This run uses the IHP SG13G2 PDK with a modified .lib file. The gates' delay, capacitance and power values were changed, so the results differ from those of the original IHP SG13G2. The other PDK files (.lef, .gds, wire RC) are unchanged.

### src/rtl/chain_meas_ctrl.sv
// Delay-chain latency measurement controller.
// Launches a toggle on one chain and counts clk cycles until it returns.
module chain_meas_ctrl #(
  parameter int NCH     = 8,
  parameter int CW      = 12,
  parameter int TIMEOUT = 4095
) (
  input  logic           clk,
  input  logic           rst_n,
  input  logic           start,
  input  logic           abort,
  input  logic [2:0]     chan_sel,
  output logic [NCH-1:0] chain_din,
  input  logic [NCH-1:0] chain_dout,
  output logic           busy,
  output logic           done,
  output logic [CW-1:0]  result,
  output logic [2:0]     result_ch,
  output logic           timed_out
);

  typedef enum logic [2:0] {
    S_IDLE,
    S_ARM,
    S_LAUNCH,
    S_WAIT,
    S_DONE
  } state_e;

  localparam logic [CW-1:0] TO_C = CW'(TIMEOUT);

  state_e         state_q, state_d;
  logic [NCH-1:0] sync1_q, sdout_q;
  logic [NCH-1:0] din_q, din_d;
  logic [CW-1:0]  cnt_q, cnt_d;
  logic [CW-1:0]  res_q, res_d;
  logic [2:0]     sel_q, sel_d;
  logic [2:0]     rch_q, rch_d;
  logic           to_q, to_d;
  logic           match;

  // Selected chain has settled to the level we are driving.
  assign match = (sdout_q[sel_q] == din_q[sel_q]);

  // Two-flop synchronizer on every chain output.
  always_ff @(posedge clk or negedge rst_n) begin
    if (!rst_n) begin
      sync1_q <= '0;
      sdout_q <= '0;
    end else begin
      sync1_q <= chain_dout;
      sdout_q <= sync1_q;
    end
  end

  // State, launch levels, counter and result registers.
  always_ff @(posedge clk or negedge rst_n) begin
    if (!rst_n) begin
      state_q <= S_IDLE;
      din_q   <= '0;
      cnt_q   <= '0;
      res_q   <= '0;
      sel_q   <= '0;
      rch_q   <= '0;
      to_q    <= 1'b0;
    end else begin
      state_q <= state_d;
      din_q   <= din_d;
      cnt_q   <= cnt_d;
      res_q   <= res_d;
      sel_q   <= sel_d;
      rch_q   <= rch_d;
      to_q    <= to_d;
    end
  end

  // Next-state logic; abort beats match, match beats timeout.
  always_comb begin
    state_d = state_q;
    din_d   = din_q;
    cnt_d   = cnt_q;
    res_d   = res_q;
    sel_d   = sel_q;
    rch_d   = rch_q;
    to_d    = to_q;
    unique case (state_q)
      S_IDLE: begin
        if (start) begin
          sel_d   = chan_sel;
          cnt_d   = '0;
          state_d = S_ARM;
        end
      end
      S_ARM: begin
        if (abort) begin
          state_d = S_IDLE;
        end else if (match) begin
          state_d = S_LAUNCH;
        end else if (cnt_q == TO_C) begin
          res_d   = '0;
          to_d    = 1'b1;
          rch_d   = sel_q;
          state_d = S_DONE;
        end else begin
          cnt_d = cnt_q + CW'(1);
        end
      end
      S_LAUNCH: begin
        if (abort) begin
          state_d = S_IDLE;
        end else begin
          din_d[sel_q] = ~din_q[sel_q];
          cnt_d        = '0;
          state_d      = S_WAIT;
        end
      end
      S_WAIT: begin
        if (abort) begin
          state_d = S_IDLE;
        end else if (match) begin
          res_d   = cnt_q;
          to_d    = 1'b0;
          rch_d   = sel_q;
          state_d = S_DONE;
        end else if (cnt_q == TO_C) begin
          res_d   = TO_C;
          to_d    = 1'b1;
          rch_d   = sel_q;
          state_d = S_DONE;
        end else begin
          cnt_d = cnt_q + CW'(1);
        end
      end
      S_DONE: begin
        state_d = S_IDLE;
      end
      default: begin
        state_d = S_IDLE;
      end
    endcase
  end

  assign chain_din = din_q;
  assign busy      = (state_q != S_IDLE);
  assign done      = (state_q == S_DONE);
  assign result    = res_q;
  assign result_ch = rch_q;
  assign timed_out = to_q;

endmodule

### config.mk
export PLATFORM = ihp-sg13g2
export DESIGN_NAME = chain_meas_ctrl
export DESIGN_NICKNAME = d
export VERILOG_FILES = /design/src/rtl/chain_meas_ctrl.sv
export SDC_FILE = /design/constraint.sdc
export NUM_CORES = 1
export LEC_CHECK = 0
export ABC_AREA = 1
export BUFFER_PORTS_ARGS = -buffer_cell sg13g2_buf_2
export CAP_MARGIN = 25
export CORE_MARGIN = 35
export CORE_UTILIZATION = 52
export DETAILED_ROUTE_END_ITERATION = 10
export GPL_TIMING_DRIVEN = 0
export LIB_FILES = /design/modified/sg13g2_stdcell_typ_1p20V_25C.lib
export PLACE_DENSITY = 0.8
export SYNTH_ARGS = -nofsm -noshare
export SYNTH_HDL_FRONTEND = slang
export SYNTH_SLANG_ARGS = --single-unit
### constraint.sdc
create_clock -name clk -period 1.6 [get_ports clk]
set_input_delay 0.08 -clock clk [delete_from_list [all_inputs] [get_ports clk]]
set_output_delay 0.08 -clock clk [all_outputs]
set_load 0.05 [all_outputs]
### ihp-sg13g2_excerpts/config.mk
# Some lines of ihp-sg13g2/config.mk
# The design's config.mk overrides what is set with ?=.
export DONT_USE_CELLS += \
sg13g2_lgcp_1 \
sg13g2_sighold \
sg13g2_slgcp_1 \
sg13g2_dfrbp_2
export IO_PLACER_V ?= Metal2
export IO_PLACER_H ?= Metal3
export MIN_ROUTING_LAYER    ?= Metal2
export MAX_ROUTING_LAYER    ?= Metal5
### ihp-sg13g2_excerpts/tech.lef
# Some lines of ihp-sg13g2/lef/sg13g2_tech.lef
LAYER Metal1
  TYPE ROUTING ;
  DIRECTION HORIZONTAL ;
  PITCH 0.42 ;
  WIDTH 0.16 ;
END Metal1
LAYER Metal2
  TYPE ROUTING ;
  DIRECTION VERTICAL ;
  PITCH 0.48 ;
  WIDTH 0.20 ;
END Metal2
LAYER Metal3
  TYPE ROUTING ;
  DIRECTION HORIZONTAL ;
  PITCH 0.42 ;
  WIDTH 0.20 ;
END Metal3
LAYER Metal4
  TYPE ROUTING ;
  DIRECTION VERTICAL ;
  PITCH 0.48 ;
  WIDTH 0.20 ;
END Metal4
LAYER Metal5
  TYPE ROUTING ;
  DIRECTION HORIZONTAL ;
  PITCH 0.42 ;
  WIDTH 0.20 ;
END Metal5
# Some lines of ihp-sg13g2/lef/sg13g2_stdcell.lef
SITE CoreSite
  CLASS CORE ;
  SIZE 0.48 BY 3.78 ;
END CoreSite
### ihp-sg13g2_excerpts/setRC.tcl
# Some lines of ihp-sg13g2/setRC.tcl
# Resistance in kohm and capacitance in pF, per um of wire. Final timing uses extracted values instead.
set_layer_rc -layer Metal2 -resistance 2.53519E-03 -capacitance 1.69121E-04
set_layer_rc -layer Metal3 -resistance 1.54329E-03 -capacitance 1.82832E-04
set_layer_rc -layer Metal4 -resistance 6.31424E-04 -capacitance 1.66454E-04
set_layer_rc -layer Metal5 -resistance 6.84051E-04 -capacitance 8.57431E-05
set_wire_rc -signal -resistance 2.07259E-03 -capacitance 1.73072E-04
set_wire_rc -clock -resistance 2.48603E-03 -capacitance 1.44812E-04
### ihp-sg13g2_excerpts/modified/cells.lib
/* Modified .lib (not the original IHP SG13G2 values) */
/* Excerpt of the modified library that the flow read. Cells: for some kinds of gate, the type with
   the most instances after synthesis of run 1. It also covers part of the worst setup path after
   layout of run 1. Delay tables are given for some arcs of that path, cut to the rows and columns
   near its slews and loads. The other tables are samples, cut to their first index points. Other
   cells, attributes and tables are omitted. */
/* /design/modified/sg13g2_stdcell_typ_1p20V_25C.lib (modified) */
library (sg13g2_stdcell_typ_1p20V_25C) {
  delay_model : table_lookup;
  capacitive_load_unit (1,pf);
  leakage_power_unit : "1pW";
  time_unit : "1ns";
  voltage_unit : "1V";
  nom_voltage : 1.2;
  power_lut_template (POWER_7x7ds1) {
    variable_1 : input_transition_time;
    variable_2 : total_output_net_capacitance;
  }
  lu_table_template (TIMING_DELAY_7x7ds1) {
    variable_1 : input_net_transition;
    variable_2 : total_output_net_capacitance;
  }
  power_lut_template (passive_POWER_7x1ds1) {
    variable_1 : input_transition_time;
  }
  cell (sg13g2_a21oi_1) {
    area : 9.072;
    cell_leakage_power : 89.2921;
    pin (Y) {
      direction : "output";
      function : "!((A1*A2)+B1)";
      max_capacitance : 0.3;
      timing () {
        related_pin : "A1";
        timing_sense : negative_unate;
        timing_type : combinational;
        cell_rise (TIMING_DELAY_7x7ds1) {
          index_1 ("0.0186, 0.0966, 0.174");
          index_2 ("0.001, 0.0234, 0.039");
          values ( \
            "0.0544158, 0.207295, 0.311734", \
            "0.0842714, 0.244948, 0.349878", \
            "0.100614, 0.276604, 0.38287" \
          );
        }
      }
    }
    pin (A1) {
      direction : "input";
      capacitance : 0.00343587;
      rise_capacitance : 0.00340395;
      fall_capacitance : 0.00346779;
    }
    pin (A2) {
      direction : "input";
      capacitance : 0.00347642;
      rise_capacitance : 0.00352923;
      fall_capacitance : 0.0034236;
    }
    pin (B1) {
      direction : "input";
      capacitance : 0.00328125;
      rise_capacitance : 0.00336163;
      fall_capacitance : 0.00320088;
    }
  }
  cell (sg13g2_buf_1) {
    area : 7.2576;
    cell_leakage_power : 58.468;
    pin (X) {
      direction : "output";
      function : "A";
      max_capacitance : 0.3;
    }
    pin (A) {
      direction : "input";
      capacitance : 0.00289714;
      rise_capacitance : 0.00293469;
      fall_capacitance : 0.00285958;
    }
  }
  cell (sg13g2_buf_16) {
    area : 45.36;
    pin (X) {
      direction : "output";
      function : "A";
      max_capacitance : 4.8;
      timing () {
        related_pin : "A";
        timing_sense : positive_unate;
        timing_type : combinational;
        cell_rise (TIMING_DELAY_7x7ds1) {
          index_1 ("0.0186, 0.0966");
          index_2 ("0.001, 0.3744, 0.624");
          values ( \
            "0.064365, 0.149433, 0.200103", \
            "0.107651, 0.194092, 0.244656" \
          );
        }
      }
    }
    pin (A) {
      direction : "input";
      capacitance : 0.0218239;
      rise_capacitance : 0.0221898;
      fall_capacitance : 0.0214579;
    }
  }
  cell (sg13g2_dfrbpq_1) {
    area : 48.9888;
    cell_leakage_power : 500.306;
    pin (Q) {
      direction : "output";
      function : "IQ";
      max_capacitance : 0.3;
    }
    pin (CLK) {
      direction : "input";
      capacitance : 0.00371137;
      rise_capacitance : 0.00397893;
      fall_capacitance : 0.00339922;
      internal_power () {
        rise_power (passive_POWER_7x1ds1) {
          index_1 ("0.0186, 0.0966, 0.174");
          values ( \
            "0.0127038, 0.0122596, 0.0122899" \
          );
        }
      }
    }
    pin (D) {
      direction : "input";
      capacitance : 0.00190229;
      rise_capacitance : 0.00188877;
      fall_capacitance : 0.00191582;
    }
    pin (RESET_B) {
      direction : "input";
      capacitance : 0.00681612;
      rise_capacitance : 0.00682943;
      fall_capacitance : 0.00680503;
    }
    ff (IQ,IQN) {
      clear : "RESET_B'";
      clocked_on : "CLK";
      next_state : "D";
    }
  }
  cell (sg13g2_dfrbpq_2) {
    area : 50.8032;
    pin (Q) {
      direction : "output";
      function : "IQ";
      max_capacitance : 0.6;
      timing () {
        related_pin : "CLK";
        timing_sense : non_unate;
        timing_type : rising_edge;
        cell_rise (TIMING_DELAY_7x7ds1) {
          index_1 ("0.0186, 0.0966");
          index_2 ("0.001, 0.0468");
          values ( \
            "0.174178, 0.248815", \
            "0.213229, 0.287856" \
          );
        }
      }
    }
    pin (CLK) {
      direction : "input";
      capacitance : 0.00372394;
      rise_capacitance : 0.00399195;
      fall_capacitance : 0.00341125;
    }
    pin (D) {
      direction : "input";
      capacitance : 0.0019072;
      rise_capacitance : 0.00189386;
      fall_capacitance : 0.00192054;
    }
    pin (RESET_B) {
      direction : "input";
      capacitance : 0.00687516;
      rise_capacitance : 0.00688905;
      fall_capacitance : 0.0068636;
    }
    ff (IQ,IQN) {
      clear : "RESET_B'";
      clocked_on : "CLK";
      next_state : "D";
    }
  }
  cell (sg13g2_inv_1) {
    area : 5.4432;
    cell_leakage_power : 53.5527;
    pin (Y) {
      direction : "output";
      function : "!(A)";
      max_capacitance : 0.3;
    }
    pin (A) {
      direction : "input";
      capacitance : 0.00372769;
      rise_capacitance : 0.00379496;
      fall_capacitance : 0.00366042;
    }
  }
  cell (sg13g2_inv_4) {
    area : 10.8864;
    pin (Y) {
      direction : "output";
      function : "!(A)";
      max_capacitance : 1.2;
      timing () {
        related_pin : "A";
        timing_sense : negative_unate;
        timing_type : combinational;
        cell_fall (TIMING_DELAY_7x7ds1) {
          index_1 ("0.0186, 0.0966");
          index_2 ("0.001, 0.0936");
          values ( \
            "0.0248848, 0.110335", \
            "0.0489299, 0.180046" \
          );
        }
      }
    }
    pin (A) {
      direction : "input";
      capacitance : 0.0145874;
      rise_capacitance : 0.014849;
      fall_capacitance : 0.0143257;
    }
  }
  cell (sg13g2_nand2_1) {
    area : 7.2576;
    cell_leakage_power : 43.0602;
    pin (Y) {
      direction : "output";
      function : "!(A*B)";
      max_capacitance : 0.3;
      internal_power () {
        related_pin : "B";
        rise_power (POWER_7x7ds1) {
          index_1 ("0.0186, 0.0966");
          index_2 ("0.001, 0.0234");
          values ( \
            "0.00147698, 0.00158869", \
            "0.00136147, 0.00148561" \
          );
        }
      }
    }
    pin (A) {
      direction : "input";
      capacitance : 0.0034054;
      rise_capacitance : 0.00345462;
      fall_capacitance : 0.00335618;
    }
    pin (B) {
      direction : "input";
      capacitance : 0.00351418;
      rise_capacitance : 0.00365332;
      fall_capacitance : 0.00337504;
    }
  }
  cell (sg13g2_nand2_2) {
    area : 10.8864;
    pin (Y) {
      direction : "output";
      function : "!(A*B)";
      max_capacitance : 0.6;
      timing () {
        related_pin : "B";
        timing_sense : negative_unate;
        timing_type : combinational;
        cell_rise (TIMING_DELAY_7x7ds1) {
          index_1 ("0.0186, 0.0966");
          index_2 ("0.001, 0.0468");
          values ( \
            "0.0260895, 0.0957442", \
            "0.0516991, 0.141514" \
          );
        }
      }
    }
    pin (A) {
      direction : "input";
      capacitance : 0.00659811;
      rise_capacitance : 0.00670738;
      fall_capacitance : 0.00648886;
    }
    pin (B) {
      direction : "input";
      capacitance : 0.00674149;
      rise_capacitance : 0.00702373;
      fall_capacitance : 0.00645926;
    }
  }
  cell (sg13g2_nor2_1) {
    area : 7.2576;
    cell_leakage_power : 60.5342;
    pin (Y) {
      direction : "output";
      function : "!(A+B)";
      max_capacitance : 0.3;
      internal_power () {
        related_pin : "B";
        rise_power (POWER_7x7ds1) {
          index_1 ("0.0186, 0.0966");
          index_2 ("0.001, 0.0234");
          values ( \
            "0.00244761, 0.00290542", \
            "0.00235621, 0.00262787" \
          );
        }
      }
    }
    pin (A) {
      direction : "input";
      capacitance : 0.00361841;
      rise_capacitance : 0.00358449;
      fall_capacitance : 0.00365232;
    }
    pin (B) {
      direction : "input";
      capacitance : 0.00347368;
      rise_capacitance : 0.0035614;
      fall_capacitance : 0.00338595;
    }
  }
  cell (sg13g2_nor2_2) {
    area : 10.8864;
    pin (Y) {
      direction : "output";
      function : "!(A+B)";
      max_capacitance : 0.3;
      timing () {
        related_pin : "B";
        timing_sense : negative_unate;
        timing_type : combinational;
        cell_rise (TIMING_DELAY_7x7ds1) {
          index_1 ("0.0186, 0.0966");
          index_2 ("0.001, 0.0234, 0.039");
          values ( \
            "0.0298185, 0.0953445, 0.139176", \
            "0.0495215, 0.127912, 0.172728" \
          );
        }
      }
    }
    pin (A) {
      direction : "input";
      capacitance : 0.00690595;
      rise_capacitance : 0.00685154;
      fall_capacitance : 0.00696036;
    }
    pin (B) {
      direction : "input";
      capacitance : 0.00666914;
      rise_capacitance : 0.00684383;
      fall_capacitance : 0.00649444;
    }
  }
  cell (sg13g2_o21ai_1) {
    area : 9.072;
    cell_leakage_power : 126.64;
    pin (Y) {
      direction : "output";
      function : "!((A1+A2)*B1)";
      max_capacitance : 0.3;
      timing () {
        related_pin : "A1";
        timing_sense : negative_unate;
        timing_type : combinational;
        cell_rise (TIMING_DELAY_7x7ds1) {
          index_1 ("0.0186, 0.0966");
          index_2 ("0.001, 0.0234");
          values ( \
            "0.107615, 0.360039", \
            "0.153511, 0.412212" \
          );
        }
      }
    }
    pin (A1) {
      direction : "input";
      capacitance : 0.00411329;
      rise_capacitance : 0.0042263;
      fall_capacitance : 0.00400028;
    }
    pin (A2) {
      direction : "input";
      capacitance : 0.00407553;
      rise_capacitance : 0.0043036;
      fall_capacitance : 0.00384747;
    }
    pin (B1) {
      direction : "input";
      capacitance : 0.00391575;
      rise_capacitance : 0.00402554;
      fall_capacitance : 0.00380596;
    }
  }
}
(results with the modified .lib)
Cells and area after synthesis of run 1, for the excerpt's cell types
{"cell": "nand2_1", "count": 70, "total_area_um2": 508.0}
{"cell": "dfrbpq_1", "count": 58, "total_area_um2": 2841.4}
{"cell": "nor2_1", "count": 48, "total_area_um2": 348.4}
{"cell": "inv_1", "count": 22, "total_area_um2": 119.8}
{"cell": "nand2_2", "count": 20, "total_area_um2": 217.7}
{"cell": "a21oi_1", "count": 17, "total_area_um2": 154.2}
{"cell": "nor2_2", "count": 13, "total_area_um2": 141.5}
{"cell": "o21ai_1", "count": 7, "total_area_um2": 63.5}
{"cell": "inv_4", "count": 3, "total_area_um2": 32.7}
{"cell": "buf_1", "count": 3, "total_area_um2": 21.8}
{"cell": "buf_16", "count": 1, "total_area_um2": 45.4}
{"cell": "types not in the excerpt (13)", "count": 66, "total_area_um2": 669.5}
{"cell": "all cells", "count": 328, "total_area_um2": 5163.8}

Slew, load and delay along the final worst setup path of run 1
Extracted parasitics: loads include the wires, and delays are computed at the effective capacitance, not at the whole load.
{"block": "layout_path_start", "path_type": "register -> register", "launch_clk_at_ns": 0.4284}
{"cell": "dfrbpq_2", "arc": "CLK -> Q", "edge_in_out": "rise -> rise", "wire_delay_in_ns": 0.0000, "in_slew_ns": 0.0438, "output_load_pF": 0.0358, "cell_delay_ns": 0.2431}
{"cell": "inv_4", "arc": "A -> Y", "edge_in_out": "rise -> fall", "wire_delay_in_ns": 0.0006, "in_slew_ns": 0.0864, "output_load_pF": 0.0247, "cell_delay_ns": 0.0776}
{"cell": "nor3_2", "arc": "C -> Y", "edge_in_out": "fall -> rise", "wire_delay_in_ns": 0.0004, "in_slew_ns": 0.0539, "output_load_pF": 0.0175, "cell_delay_ns": 0.1271}
{"cell": "nand4_1", "arc": "A -> Y", "edge_in_out": "rise -> fall", "wire_delay_in_ns": 0.0002, "in_slew_ns": 0.1367, "output_load_pF": 0.0192, "cell_delay_ns": 0.2651}
{"cell": "nor3_2", "arc": "B -> Y", "edge_in_out": "fall -> rise", "wire_delay_in_ns": 0.0003, "in_slew_ns": 0.2595, "output_load_pF": 0.0215, "cell_delay_ns": 0.2114}
{"cell": "nand4_1", "arc": "A -> Y", "edge_in_out": "rise -> fall", "wire_delay_in_ns": 0.0006, "in_slew_ns": 0.1775, "output_load_pF": 0.0054, "cell_delay_ns": 0.1506}
{"cell": "buf_2", "arc": "A -> X", "edge_in_out": "fall -> fall", "wire_delay_in_ns": 0.0000, "in_slew_ns": 0.1231, "output_load_pF": 0.0242, "cell_delay_ns": 0.1579}
{"cell": "nand2_2", "arc": "B -> Y", "edge_in_out": "fall -> rise", "wire_delay_in_ns": 0.0007, "in_slew_ns": 0.0589, "output_load_pF": 0.0121, "cell_delay_ns": 0.0587}
{"cell": "nand2_2", "arc": "B -> Y", "edge_in_out": "rise -> fall", "wire_delay_in_ns": 0.0001, "in_slew_ns": 0.0462, "output_load_pF": 0.0546, "cell_delay_ns": 0.1719}
{"cell": "inv_8", "arc": "A -> Y", "edge_in_out": "fall -> rise", "wire_delay_in_ns": 0.0012, "in_slew_ns": 0.1805, "output_load_pF": 0.0472, "cell_delay_ns": 0.1038}
{"cell": "buf_16", "arc": "A -> X", "edge_in_out": "rise -> rise", "wire_delay_in_ns": 0.0013, "in_slew_ns": 0.0846, "output_load_pF": 0.0385, "cell_delay_ns": 0.1095}
{"cell": "buf_16", "arc": "A -> X", "edge_in_out": "rise -> rise", "wire_delay_in_ns": 0.0005, "in_slew_ns": 0.0301, "output_load_pF": 0.0625, "cell_delay_ns": 0.0845}
{"cell": "nor2_2", "arc": "B -> Y", "edge_in_out": "rise -> fall", "wire_delay_in_ns": 0.0009, "in_slew_ns": 0.0333, "output_load_pF": 0.0157, "cell_delay_ns": 0.0422}
{"cell": "nor2_2", "arc": "B -> Y", "edge_in_out": "fall -> rise", "wire_delay_in_ns": 0.0004, "in_slew_ns": 0.0452, "output_load_pF": 0.0051, "cell_delay_ns": 0.0492}
{"block": "layout_path_end", "arrival_ns": 2.2882, "required_ns": 1.9138, "path_slack_ns": -0.3745}

(results with the modified .lib)
==> summary.md, run 1 <==
| Metric | Value |
|---|---|
| Hold Vio Cnt, Final | `0` |
| Mapped Nets | `approximately 340` |
| Detailed Route Iter0 Violations | `between 200 and 250` |
| Max-fanout violation count | `1` |
| Final WS setup | `-0.374 ns` |
| Tot Pwr | `8810 µW` |
| RSZ-0062 raised after global routing | `true` |
| Die width | `about 170 µm` |
| Minimum clock period after layout | `about 2 ns` |
| Slew @ Worst Pin | `a little under 0.4 ns` |
| Die H | `170 µm` |
| Worst-path clk slew | `roughly 0.050 ns` |
| Total vias in the final route | `between 3000 and 4000` |
| Worst setup EP type | `register` |
| Pwr dens | `1190 mW/mm²` |
| Netlist cell types | `24` |
| Boundary pin count | `41` |
| Seq cells post-synth | `58` |
| Post-DR vias/cell | `around 6.0` |
| Top cells by area, synth | `dfrbpq_1 55%, nand2_1 9.8%, nor2_1 6.7%, nor3_1 4.7%, nand2_2 4.2%` |
| DRT Wirelength | `around 14000 µm` |
| Setup-failing EPs final | `33` |
| HP Class | `input port to async pin` |
| Worst-case reg-to-reg path depth | `13` |
| Reg-to-reg critical path endpoint | `result_ch[0]` |
| Gr ovfl total | `0` |
| Area leader, netlist | `dfrbpq_1` |
| Clk buf depth | `2` |
| Core region area | `roughly 0.0094 mm²` |
| Arr. time, crit path | `~2.3 ns` |
| CTS tree | `done` |
| Slowest-stage cell, CP | `nand4_1` |
| N_diodes | `0` |
| Failing checks | `fanout limit, setup timing` |
| Outcome | `finished, violations left` |
| CP Class | `register to register` |
| Starting Density | `a little over half` |
| Max FO, Critical Path | `8` |
| GRT Total Usage | `under 10%` |
| DR WL/cell | `approximately 28 µm` |
| Critical path required time | `between 1.5 and 2 ns` |
| Setup WS pre-CTS | `-0.845 ns` |
| Share of the synthesized area in the top cell type | `55.0%` |
| H-tree depth | `4` |
| Critical Path Max Stage Delay | `roughly 0.27 ns` |
| Final Max Slew Viols | `0` |
| CTS Buf Count | `17` |
| Sequential share of the synthesized area | `between 50% and 60%` |
| Number of global-route vias before repair | `2939` |
| I/O Buffers | `40` |
| Worst-path cell chain | `inv_4 > nor3_2 > nand4_1 > nor3_2 > nand4_1 > buf_2 > nand2_2 > nand2_2 > inv_8 > buf_16 > buf_16 > nor2_2 > nor2_2` |
| Multi-input gate area | `roughly 0.0022 mm²` |
| Synth warnings | `1` |
| Mapped cell area | `0.00516 mm²` |
| # DRC | `0` |
| Mean Syn Cell Area | `15.7 µm²` |
| Ratio of cells with drive above 1 in the final layout | `approximately 37%` |
| Rows | `25` |
| First-pass GRT wire length | `between 20000 and 25000 µm` |
| CP Launch Type | `register` |
| Die footprint | `approximately 0.029 mm²` |
| DRT antenna net count | `0` |
| Clk Tree Root Cell | `buf_4` |
| Drt first pass iters | `4` |
| Rel. slew slack | `84.2%` |
| Reg2reg setup slack | `-0.37 ns` |
| Largest net degree at the start of global routing | `17` |
| Initial antenna violation count | `0` |
| Area grow syn2layout | `43.3%` |
| Cells after Synth | `328` |
| VDD IR max | `between 10000 and 15000 µV` |
| Setup Skew | `~0.019 ns` |
| Reg area | `0.00286 mm²` |
| HPWL after DPL | `7610 µm` |
| Max_cap viols | `0` |
| Tapcell Cnt | `0` |
| P_leak | `approximately 0.17 µW` |
| Insertion delay to the later sink of the worst-skew pair | `about 0.44 ns` |
| Peak Freq | `roughly 510 MHz` |
| Clock tree sinks | `58` |
| Fill count | `between 300 and 400` |
| Nets | `just over 500` |
| Reg-to-reg startpoint | `cnt_q[2]` |
| Routability cong. | `around 0.5` |
| Fin crit share | `123%` |
==> what timing repair did <==
action	in CTS	in global routing
hold buffers	16	0
setup buffers	77	13
pin swaps	29	10
gates resized for setup	59	22
endpoints found under the hold margin	12	0
setup endpoints to repair	31	38
==> placed cells by master, fill, tap and decap left out, drive strengths merged <==
master and instances:
buf 167, nor4 2, nor3 32, a21oi 17, nor2 61, nand3 6
inv 35, dlygate4sd3 16, nand4 2, nand2b 3, dfrbpq 58, o21ai 7
nor2b 13, nand2 90
==> per-layer routing <==
metal | global-route usage (%) | routed length, µm | up-vias
Metal5 | 0 | 8 | -
Metal4 | 0.337 | 1610 | 2
Metal3 | 9.19 | 5600 | 235
Metal2 | 16.8 | 7190 | 1395
Metal1 | - | - | 1437
==> per-stage QoR <==
step           cell area, µm²  hold slack [ns]  setup TNS [ns]  util [%]  instances
3_3_place_gp             5550            0.183           -7.06      59.1        368
3_5_place_dp             5690            0.183          -16.14      60.6        387
5_1_grt                  7400           0.0492          -13.03      78.8        509
2_1_floorplan            5190            0.114          -0.283         -        328
6_report                 7400           0.0537           -9.96      78.8        509
4_1_cts                  7300           0.0388           -3.59      77.7        506
==> flip-flops by register name, summed over array words and instances (netlist names) <==
register and count:
timed_out 1, sdout_q 8, sync1_q 8, sel_q 3, state_q 3, result 12
chain_din 8, result_ch 3, cnt_q 12
==> worst max path at each step <==
stage | from | endpoint | slack [ns] | depth (start not counted)
2_1_floorplan | sel_q[2] | result[10] | -0.03 | 16
3_3_place_gp | sel_q[2] | result[8] | -0.33 | 16
3_5_place_dp | sel_q[2] | result[9] | -0.84 | 17
4_1_cts | sel_q[2] | result[9] | -0.17 | 18
5_1_grt | sel_q[2] | cnt_q[11] | -0.46 | 16
6_report | cnt_q[2] | result_ch[0] | -0.37 | 13
==> power breakdown <==
group	switching (µW)	internal (µW)
clock	583	923
sequential	354	3070
combinational	2340	1540
==> worst max-delay path, delay by kind of cell, from the launching register on <==
kind,cells,cell delay [ns]
buffers and inverters,5,0.53
flip-flops,1,0.24
AND/OR/NAND/NOR,8,1.08
==> cell families (layout without fill, tap and decap cells) <==
kind of cell,count (synthesis),count (layout),synth area share [%]
and+or+nand+nor,209,209,34.6
DFF,58,58,55.0
AOI/OAI and AO/OA,24,24,4.22
buffers and inverters,37,218,6.11
==> final cells by class <==
class / instances / share of cell area [%]
multi-input combinational: 233 / 30.3
timing repair buffer: 151 / 20.5
buffer: 6 / 1.23
sequential: 58 / 38.6
clock inverter: 6 / 0.442
inverter: 29 / 2.70
clock buffer: 26 / 6.18
==> synth_stat cells, drive strengths merged <==
| master | number |
|---|---|
| nand2b | 3 |
| buf | 8 |
| a21oi | 17 |
| nor2 | 61 |
| nand2 | 90 |
| nor4 | 2 |
| nand3 | 6 |
| nand4 | 2 |
| dfrbpq | 58 |
| o21ai | 7 |
| nor2b | 13 |
| nor3 | 32 |
| inv | 29 |
Note: power is estimated with default switching activity, not from simulation.
==> run 2, diff against run 1 <==
==> constraint.sdc (replaced) <==
create_clock -name clk -period 1.6 [get_ports clk]
set_input_delay 0.08 -clock clk [delete_from_list [all_inputs] [get_ports clk]]
set_output_delay 0.08 -clock clk [all_outputs]
set_load 0.005 [all_outputs]
(results with the modified .lib)
==> summary.md, run 2 (same netlist as run 1, synthesis figures left out) <==
| Metric | Value |
|---|---|
| HPWL after DPL | `about 7600 µm` |
| Rows | `25` |
| Failing checks | `fanout limit, setup timing` |
| Hold Vio Cnt, Final | `0` |
| HP Class | `input port to register` |
| DR WL/cell | `between 20 and 30 µm` |
| Pwr dens | `1120 mW/mm²` |
| I/O Buffers | `40` |
| Initial antenna violation count | `0` |
| CP Class | `register to register` |
| Boundary pin count | `41` |
| H-tree depth | `4` |
| Drt first pass iters | `5` |
| Max-fanout violation count | `1` |
| Detailed Route Iter0 Violations | `between 200 and 300` |
| Setup-failing EPs final | `31` |
| Die footprint | `approximately 0.029 mm²` |
| Worst-path clk slew | `roughly 0.040 ns` |
| Tapcell Cnt | `0` |
| GRT Total Usage | `under 10%` |
| Comb power frac | `40.6%` |
| Metal2 WL | `a little under 7000 µm` |
| Insertion delay to the later sink of the worst-skew pair | `approximately 0.44 ns` |
| First-pass GRT wire length | `approximately 20000 µm` |
| Post-DR vias/cell | `about 6.1` |
| Fill count | `around 340` |
| Rel. slew slack | `approximately 86%` |
| Minimum clock period after layout | `slightly below 2 ns` |
| Slew @ Worst Pin | `approximately 0.35 ns` |
| Critical path required time | `approximately 1.9 ns` |
| Fin crit share | `121%` |
| Tot Pwr | `slightly above 8000 µW` |
| Starting Density | `between 50% and 60%` |
| Ratio of cells with drive above 1 in the final layout | `38.9%` |
| # DRC | `0` |
| DRT antenna net count | `0` |
| Metal3 WL | `about 5600 µm` |
| CTS Buf Count | `17` |
| Max_cap viols | `0` |
| VDD IR max | `approximately 10000 µV` |
| Clk buf depth | `2` |
| Clock tree sinks | `between 50 and 60` |
| Largest net degree at the start of global routing | `17` |
| RSZ-0062 raised after global routing | `true` |
| Clk pwr share | `18.0%` |
| Outcome | `finished, violations left` |
| Max FO, Critical Path | `8` |
| Commonest non-fill, non-tap cells in the layout | `73 x buf_1, 57 x nand2_1, 55 x buf_2` |
| CTS tree | `done` |
| P_leak | `~0.18 µW` |
| Die width | `between 150 and 200 µm` |
| Switching share of power | `33.7%` |
| CP Launch Type | `register` |
| Final Max Slew Viols | `0` |
| Gr ovfl total | `0` |
| Final WS setup | `-0.336 ns` |
| Die H | `about 170 µm` |
| Hold Slack | `roughly 0.17 ns` |
| Number of global-route vias before repair | `2857` |
| Seq pwr share | `41.4%` |
| Peak Freq | `516 MHz` |
| Clk Tree Root Cell | `buf_4` |
| N_diodes | `0` |
| Int Pwr | `5470 µW` |
| Setup TNS | `-8.68 ns` |
| Worst setup EP type | `register` |
| Total vias in the final route | `slightly above 3000` |
| Most common cell after layout, fill and taps aside | `buf_1` |
| Setup Skew | `around 0.0076 ns` |
| DRT Wirelength | `about 14000 µm` |
| Routability cong. | `roughly 0.5` |
| Metal4 wire len | `about 1400 µm` |
| Core region area | `between 0.009 and 0.01 mm²` |
| Switching power | `2770 µW` |
| Arr. time, crit path | `approximately 2.3 ns` |
| Reg area | `between 0.002 and 0.003 mm²` |
| Multi-input gate area | `0.00227 mm²` |
| Setup WS pre-CTS | `-0.836 ns` |
| Area grow syn2layout | `42.6%` |
| Nets | `around 500` |
[run 2: changes by cell type in the layout (fill, tap and decap cells not counted), sizes merged]
| cell | before | now |
|---|---|---|
| buf | 167 | 157 |
[run 2: cell type report]
class | count | share of cell area [%]
sequential | 58 | 38.8
clock inverter | 6 | 0.443
inverter | 29 | 2.78
timing repair buffer | 140 | 19.6
clock buffer | 26 | 6.21
buffer | 7 | 1.36
multi-input combinational | 233 | 30.8
[run 2: worst paths after layout]
kind | start | endpoint | slack, ns | cells after the start
max | sel_q[2] | result[8] | -0.34 | 17
min | chain_dout[0] | sync1_q[0] | 0.17 | 2
max reg2reg | sel_q[2] | result[8] | -0.34 | 17
min reg2reg | sync1_q[7] | sdout_q[7] | 0.21 | 0
max in group asynchronous | rst_n | sdout_q[3] | 0.50 | 5
min in group asynchronous | rst_n | result[0] | 0.27 | 3
[run 2: power by group through the flow]
stage	registers [µW]	logic, µW	clock network [µW]
2_1_floorplan	3350	1490	0
3_3_place_gp	3390	2040	0
3_5_place_dp	3420	2170	0
4_1_cts	3370	2850	1490
5_1_grt	3450	3560	1570
6_report	3410	3340	1480
[run 2: routing by layer]
| layer | GRT usage, % | vias up | part of all wire, % |
|---|---|---|---|
| Metal1 | - | 1419 | - |
| Metal2 | 15.6 | 1403 | 49 |
| Metal5 | 0 | - | 0.25 |
| Metal3 | 8.99 | 227 | 41 |
| Metal4 | 0.275 | 10 | 10 |
[run 2: timing repair]
| action | 4_1_cts | 5_1_grt |
|---|---|---|
| hold buffers | 16 | 0 |
| pin swaps | 25 | 27 |
| gates resized for setup | 50 | 43 |
| setup endpoints to repair | 31 | 35 |
| hold endpoints to repair | 12 | 0 |
| setup buffers | 62 | 16 |
[run 2: critical path, stage by stage (launching register included)]
cell and delay, ns:
dfrbpq_2 0.25, inv_4 0.09, nand3_1 0.10, buf_1 0.13
nor2b_2 0.06, nor2b_2 0.07, nor2b_1 0.15, nand2_1 0.13
nor2_2 0.09, nor2_2 0.05, buf_2 0.09, nand2_2 0.05
nand2_2 0.17, inv_8 0.09, buf_16 0.10, buf_16 0.08
nand2_2 0.06, nand2_2 0.04
[run 2: through the flow]
step	util, %	std cells	cell area (µm²)
6_report	78.4	499	7360
5_1_grt	78.4	499	7360
4_1_cts	75.7	489	7110
3_5_place_dp	60.6	387	5690
3_3_place_gp	59.1	368	5550
2_1_floorplan	-	328	5190
==> run 3, diff against run 2 <==
--- a/config.mk
+++ b/config.mk
@@ -9,11 +9,12 @@
 export BUFFER_PORTS_ARGS = -buffer_cell sg13g2_buf_2
 export CAP_MARGIN = 25
 export CORE_MARGIN = 35
-export CORE_UTILIZATION = 52
+export CORE_UTILIZATION = 57
+export CTS_CLUSTER_DIAMETER = 80
 export DETAILED_ROUTE_END_ITERATION = 10
 export GPL_TIMING_DRIVEN = 0
 export LIB_FILES = /design/modified/sg13g2_stdcell_typ_1p20V_25C.lib
-export PLACE_DENSITY = 0.8
+export PLACE_DENSITY = 0.83
 export SYNTH_ARGS = -nofsm -noshare
 export SYNTH_HDL_FRONTEND = slang
 export SYNTH_SLANG_ARGS = --single-unit
==> constraint.sdc (replaced) <==
create_clock -name clk -period 2.1 [get_ports clk]
set_input_delay 0.105 -clock clk [delete_from_list [all_inputs] [get_ports clk]]
set_output_delay 0.105 -clock clk [all_outputs]
set_load 0.005 [all_outputs]
(results with the modified .lib)
==> summary.md, run 3 (same netlist as run 1, synthesis figures left out) <==
| Metric | Value |
|---|---|
| HPWL after DPL | `about 7500 µm` |
| CP Launch Type | `register` |
| Metal2 WL | `5500 µm` |
| Insertion delay to the later sink of the worst-skew pair | `between 0.4 and 0.5 ns` |
| Post-route cell area | `around 0.0065 mm²` |
| Drt first pass iters | `4` |
| Reg2reg setup slack | `roughly 0.11 ns` |
| Reg-to-reg startpoint | `cnt_q[1]` |
| Detailed Route Iter0 Violations | `approximately 170` |
| I/O Buffers | `40` |
| Setup TNS | `0 ns` |
| Rows | `24` |
| Boundary pin count | `approximately 40` |
| CTS tree | `done` |
| Starting Density | `about three fifths` |
| Setup Skew | `~0.0057 ns` |
| DR WL/cell | `24.0 µm` |
| End point of the critical path | `result[10]` |
| Number of global-route vias before repair | `approximately 2400` |
| Crit path top cell by count | `nand2_2` |
| Clk Tree Root Cell | `buf_4` |
| Peak Freq | `502 MHz` |
| N_diodes | `0` |
| HP Class | `input port to register` |
| Routability cong. | `slightly above 0.5` |
| # DRC | `0` |
| H-tree depth | `4` |
| GRT Total Usage | `5.22%` |
| Tot Pwr | `roughly 5500 µW` |
| Final Max Slew Viols | `0` |
| Max FO, Critical Path | `8` |
| Metal4 wire len | `approximately 470 µm` |
| Post-route insts no fill | `443` |
| Area grow syn2layout | `26.7%` |
| Setup-failing EPs final | `0` |
| Core region area | `between 0.008 and 0.009 mm²` |
| Initial antenna violation count | `0` |
| Fin crit share | `94.9%` |
| Worst-path clk slew | `0.04 ns` |
| Slowest-stage cell, CP | `nand4_1` |
| Placed Cells | `between 300 and 400` |
| First-pass GRT wire length | `15500 µm` |
| DP Area | `~0.0057 mm²` |
| Failing checks | `fanout limit` |
| Commonest non-fill, non-tap cells in the layout | `70 x nand2_1, 54 x dfrbpq_1, 48 x nor2_1` |
| Rel. slew slack | `between 80% and 90%` |
| Setup WS pre-CTS | `-0.455 ns` |
| Pwr dens | `835 mW/mm²` |
| Nets | `454` |
| Reg-to-reg critical path endpoint | `result[10]` |
| CTS Buf Count | `17` |
| Most common cell after layout, fill and taps aside | `nand2_1` |
| Die width | `around 170 µm` |
| Ratio of cells with drive above 1 in the final layout | `between 20 and 30%` |
| Final WS setup | `0.107 ns` |
| Worst-path cell chain | `nand2_2 > nor3_2 > nand4_1 > nor3_2 > nand4_1 > nand2_2 > nand2_2 > buf_8 > inv_8 > buf_16 > buf_8 > nand2_2 > nand2_2` |
| Clk buf depth | `2` |
| Minimum clock period after layout | `about 2 ns` |
| Post-DR vias/cell | `5.67` |
| VDD IR max | `~11000 µV` |
| Gr ovfl total | `0` |
| Critical path required time | `approximately 2.4 ns` |
| Worst setup EP type | `register` |
| Die H | `165 µm` |
| Tapcell Cnt | `0` |
| P_leak | `between 0.15 and 0.2 µW` |
| Hold Vio Cnt, Final | `0` |
| Max-fanout violation count | `1` |
| Outcome | `finished, violations left` |
| Slew @ Worst Pin | `approximately 0.34 ns` |
| Metal3 WL | `4680 µm` |
| DRT Wirelength | `10600 µm` |
| Largest net degree at the start of global routing | `17` |
| Worst-case reg-to-reg path depth | `13` |
| Max_cap viols | `0` |
| Die footprint | `0.0273 mm²` |
| Clock tree sinks | `between 50 and 60` |
| DRT antenna net count | `0` |
| CP Class | `register to register` |
| Arr. time, crit path | `2.30 ns` |
| CP Launch Point | `cnt_q[1]` |
| Critical Path Max Stage Delay | `0.25 ns` |
| Total vias in the final route | `roughly 2500` |
run 3: changes by cell type in the layout (fill, tap and decap cells not counted), sizes merged:
cell,delta
dlygate4sd3,-4
buf,-52
run 3: worst min-delay path by stage:
stage	cells after the start	startpoint	end	slack (ns)
floorplan	0	chain_dout[0]	sync1_q[0]	0.14
finish	3	start	sel_q[1]	0.06
global route	3	start	sel_q[0]	0.06
CTS	3	start	sel_q[2]	0.03
global placement	0	sync1_q[5]	sdout_q[5]	0.19
detailed placement	0	sync1_q[1]	sdout_q[1]	0.19
run 3: per-layer routing:
metal	vias to the layer above	part of all wire, %	global-route usage [%]
Metal3	86	44	8.32
Metal2	1121	52	13.1
Metal5	-	0	0
Metal4	0	4.4	0
Metal1	1307	-	-
run 3: metrics by stage:
step                      utilization [%]  hold WS (ns)
after floorplan                         -         0.139
after global placement               64.1         0.193
after detailed placement             65.7         0.193
after CTS                            73.8        0.0332
after global routing                 75.9        0.0553
final                                75.9        0.0598
run 3: what timing repair did:
| item | 4_1_cts | 5_1_grt |
|---|---|---|
| pin swaps | 1 | 7 |
| resized for setup | 12 | 8 |
| endpoints found under the hold margin | 12 | 0 |
| endpoints found under the setup margin | 25 | 18 |
| setup buffers | 4 | 17 |
| hold buffers | 12 | 0 |
run 3: power breakdown:
part	switching, µW	internal (µW)
Sequential	246	2330
Combinational	1070	766
Clock	397	651
run 3: layout make-up:
class                   instances  area [µm²]
repair buffers                 92         905
inverters                      29         196
plain buffers                   8         123
multi-input cells             233        2040
flip-flops and latches         58        2850
clock buffers                  17         392
fillers                       371        2080
clock inverters                 6        32.7
run 3: worst max-delay path: cells and delay by family (launching register included):
family | cells | cell delay (ns)
simple gates | 9 | 1.26
buf+inv | 4 | 0.39
flops | 1 | 0.24
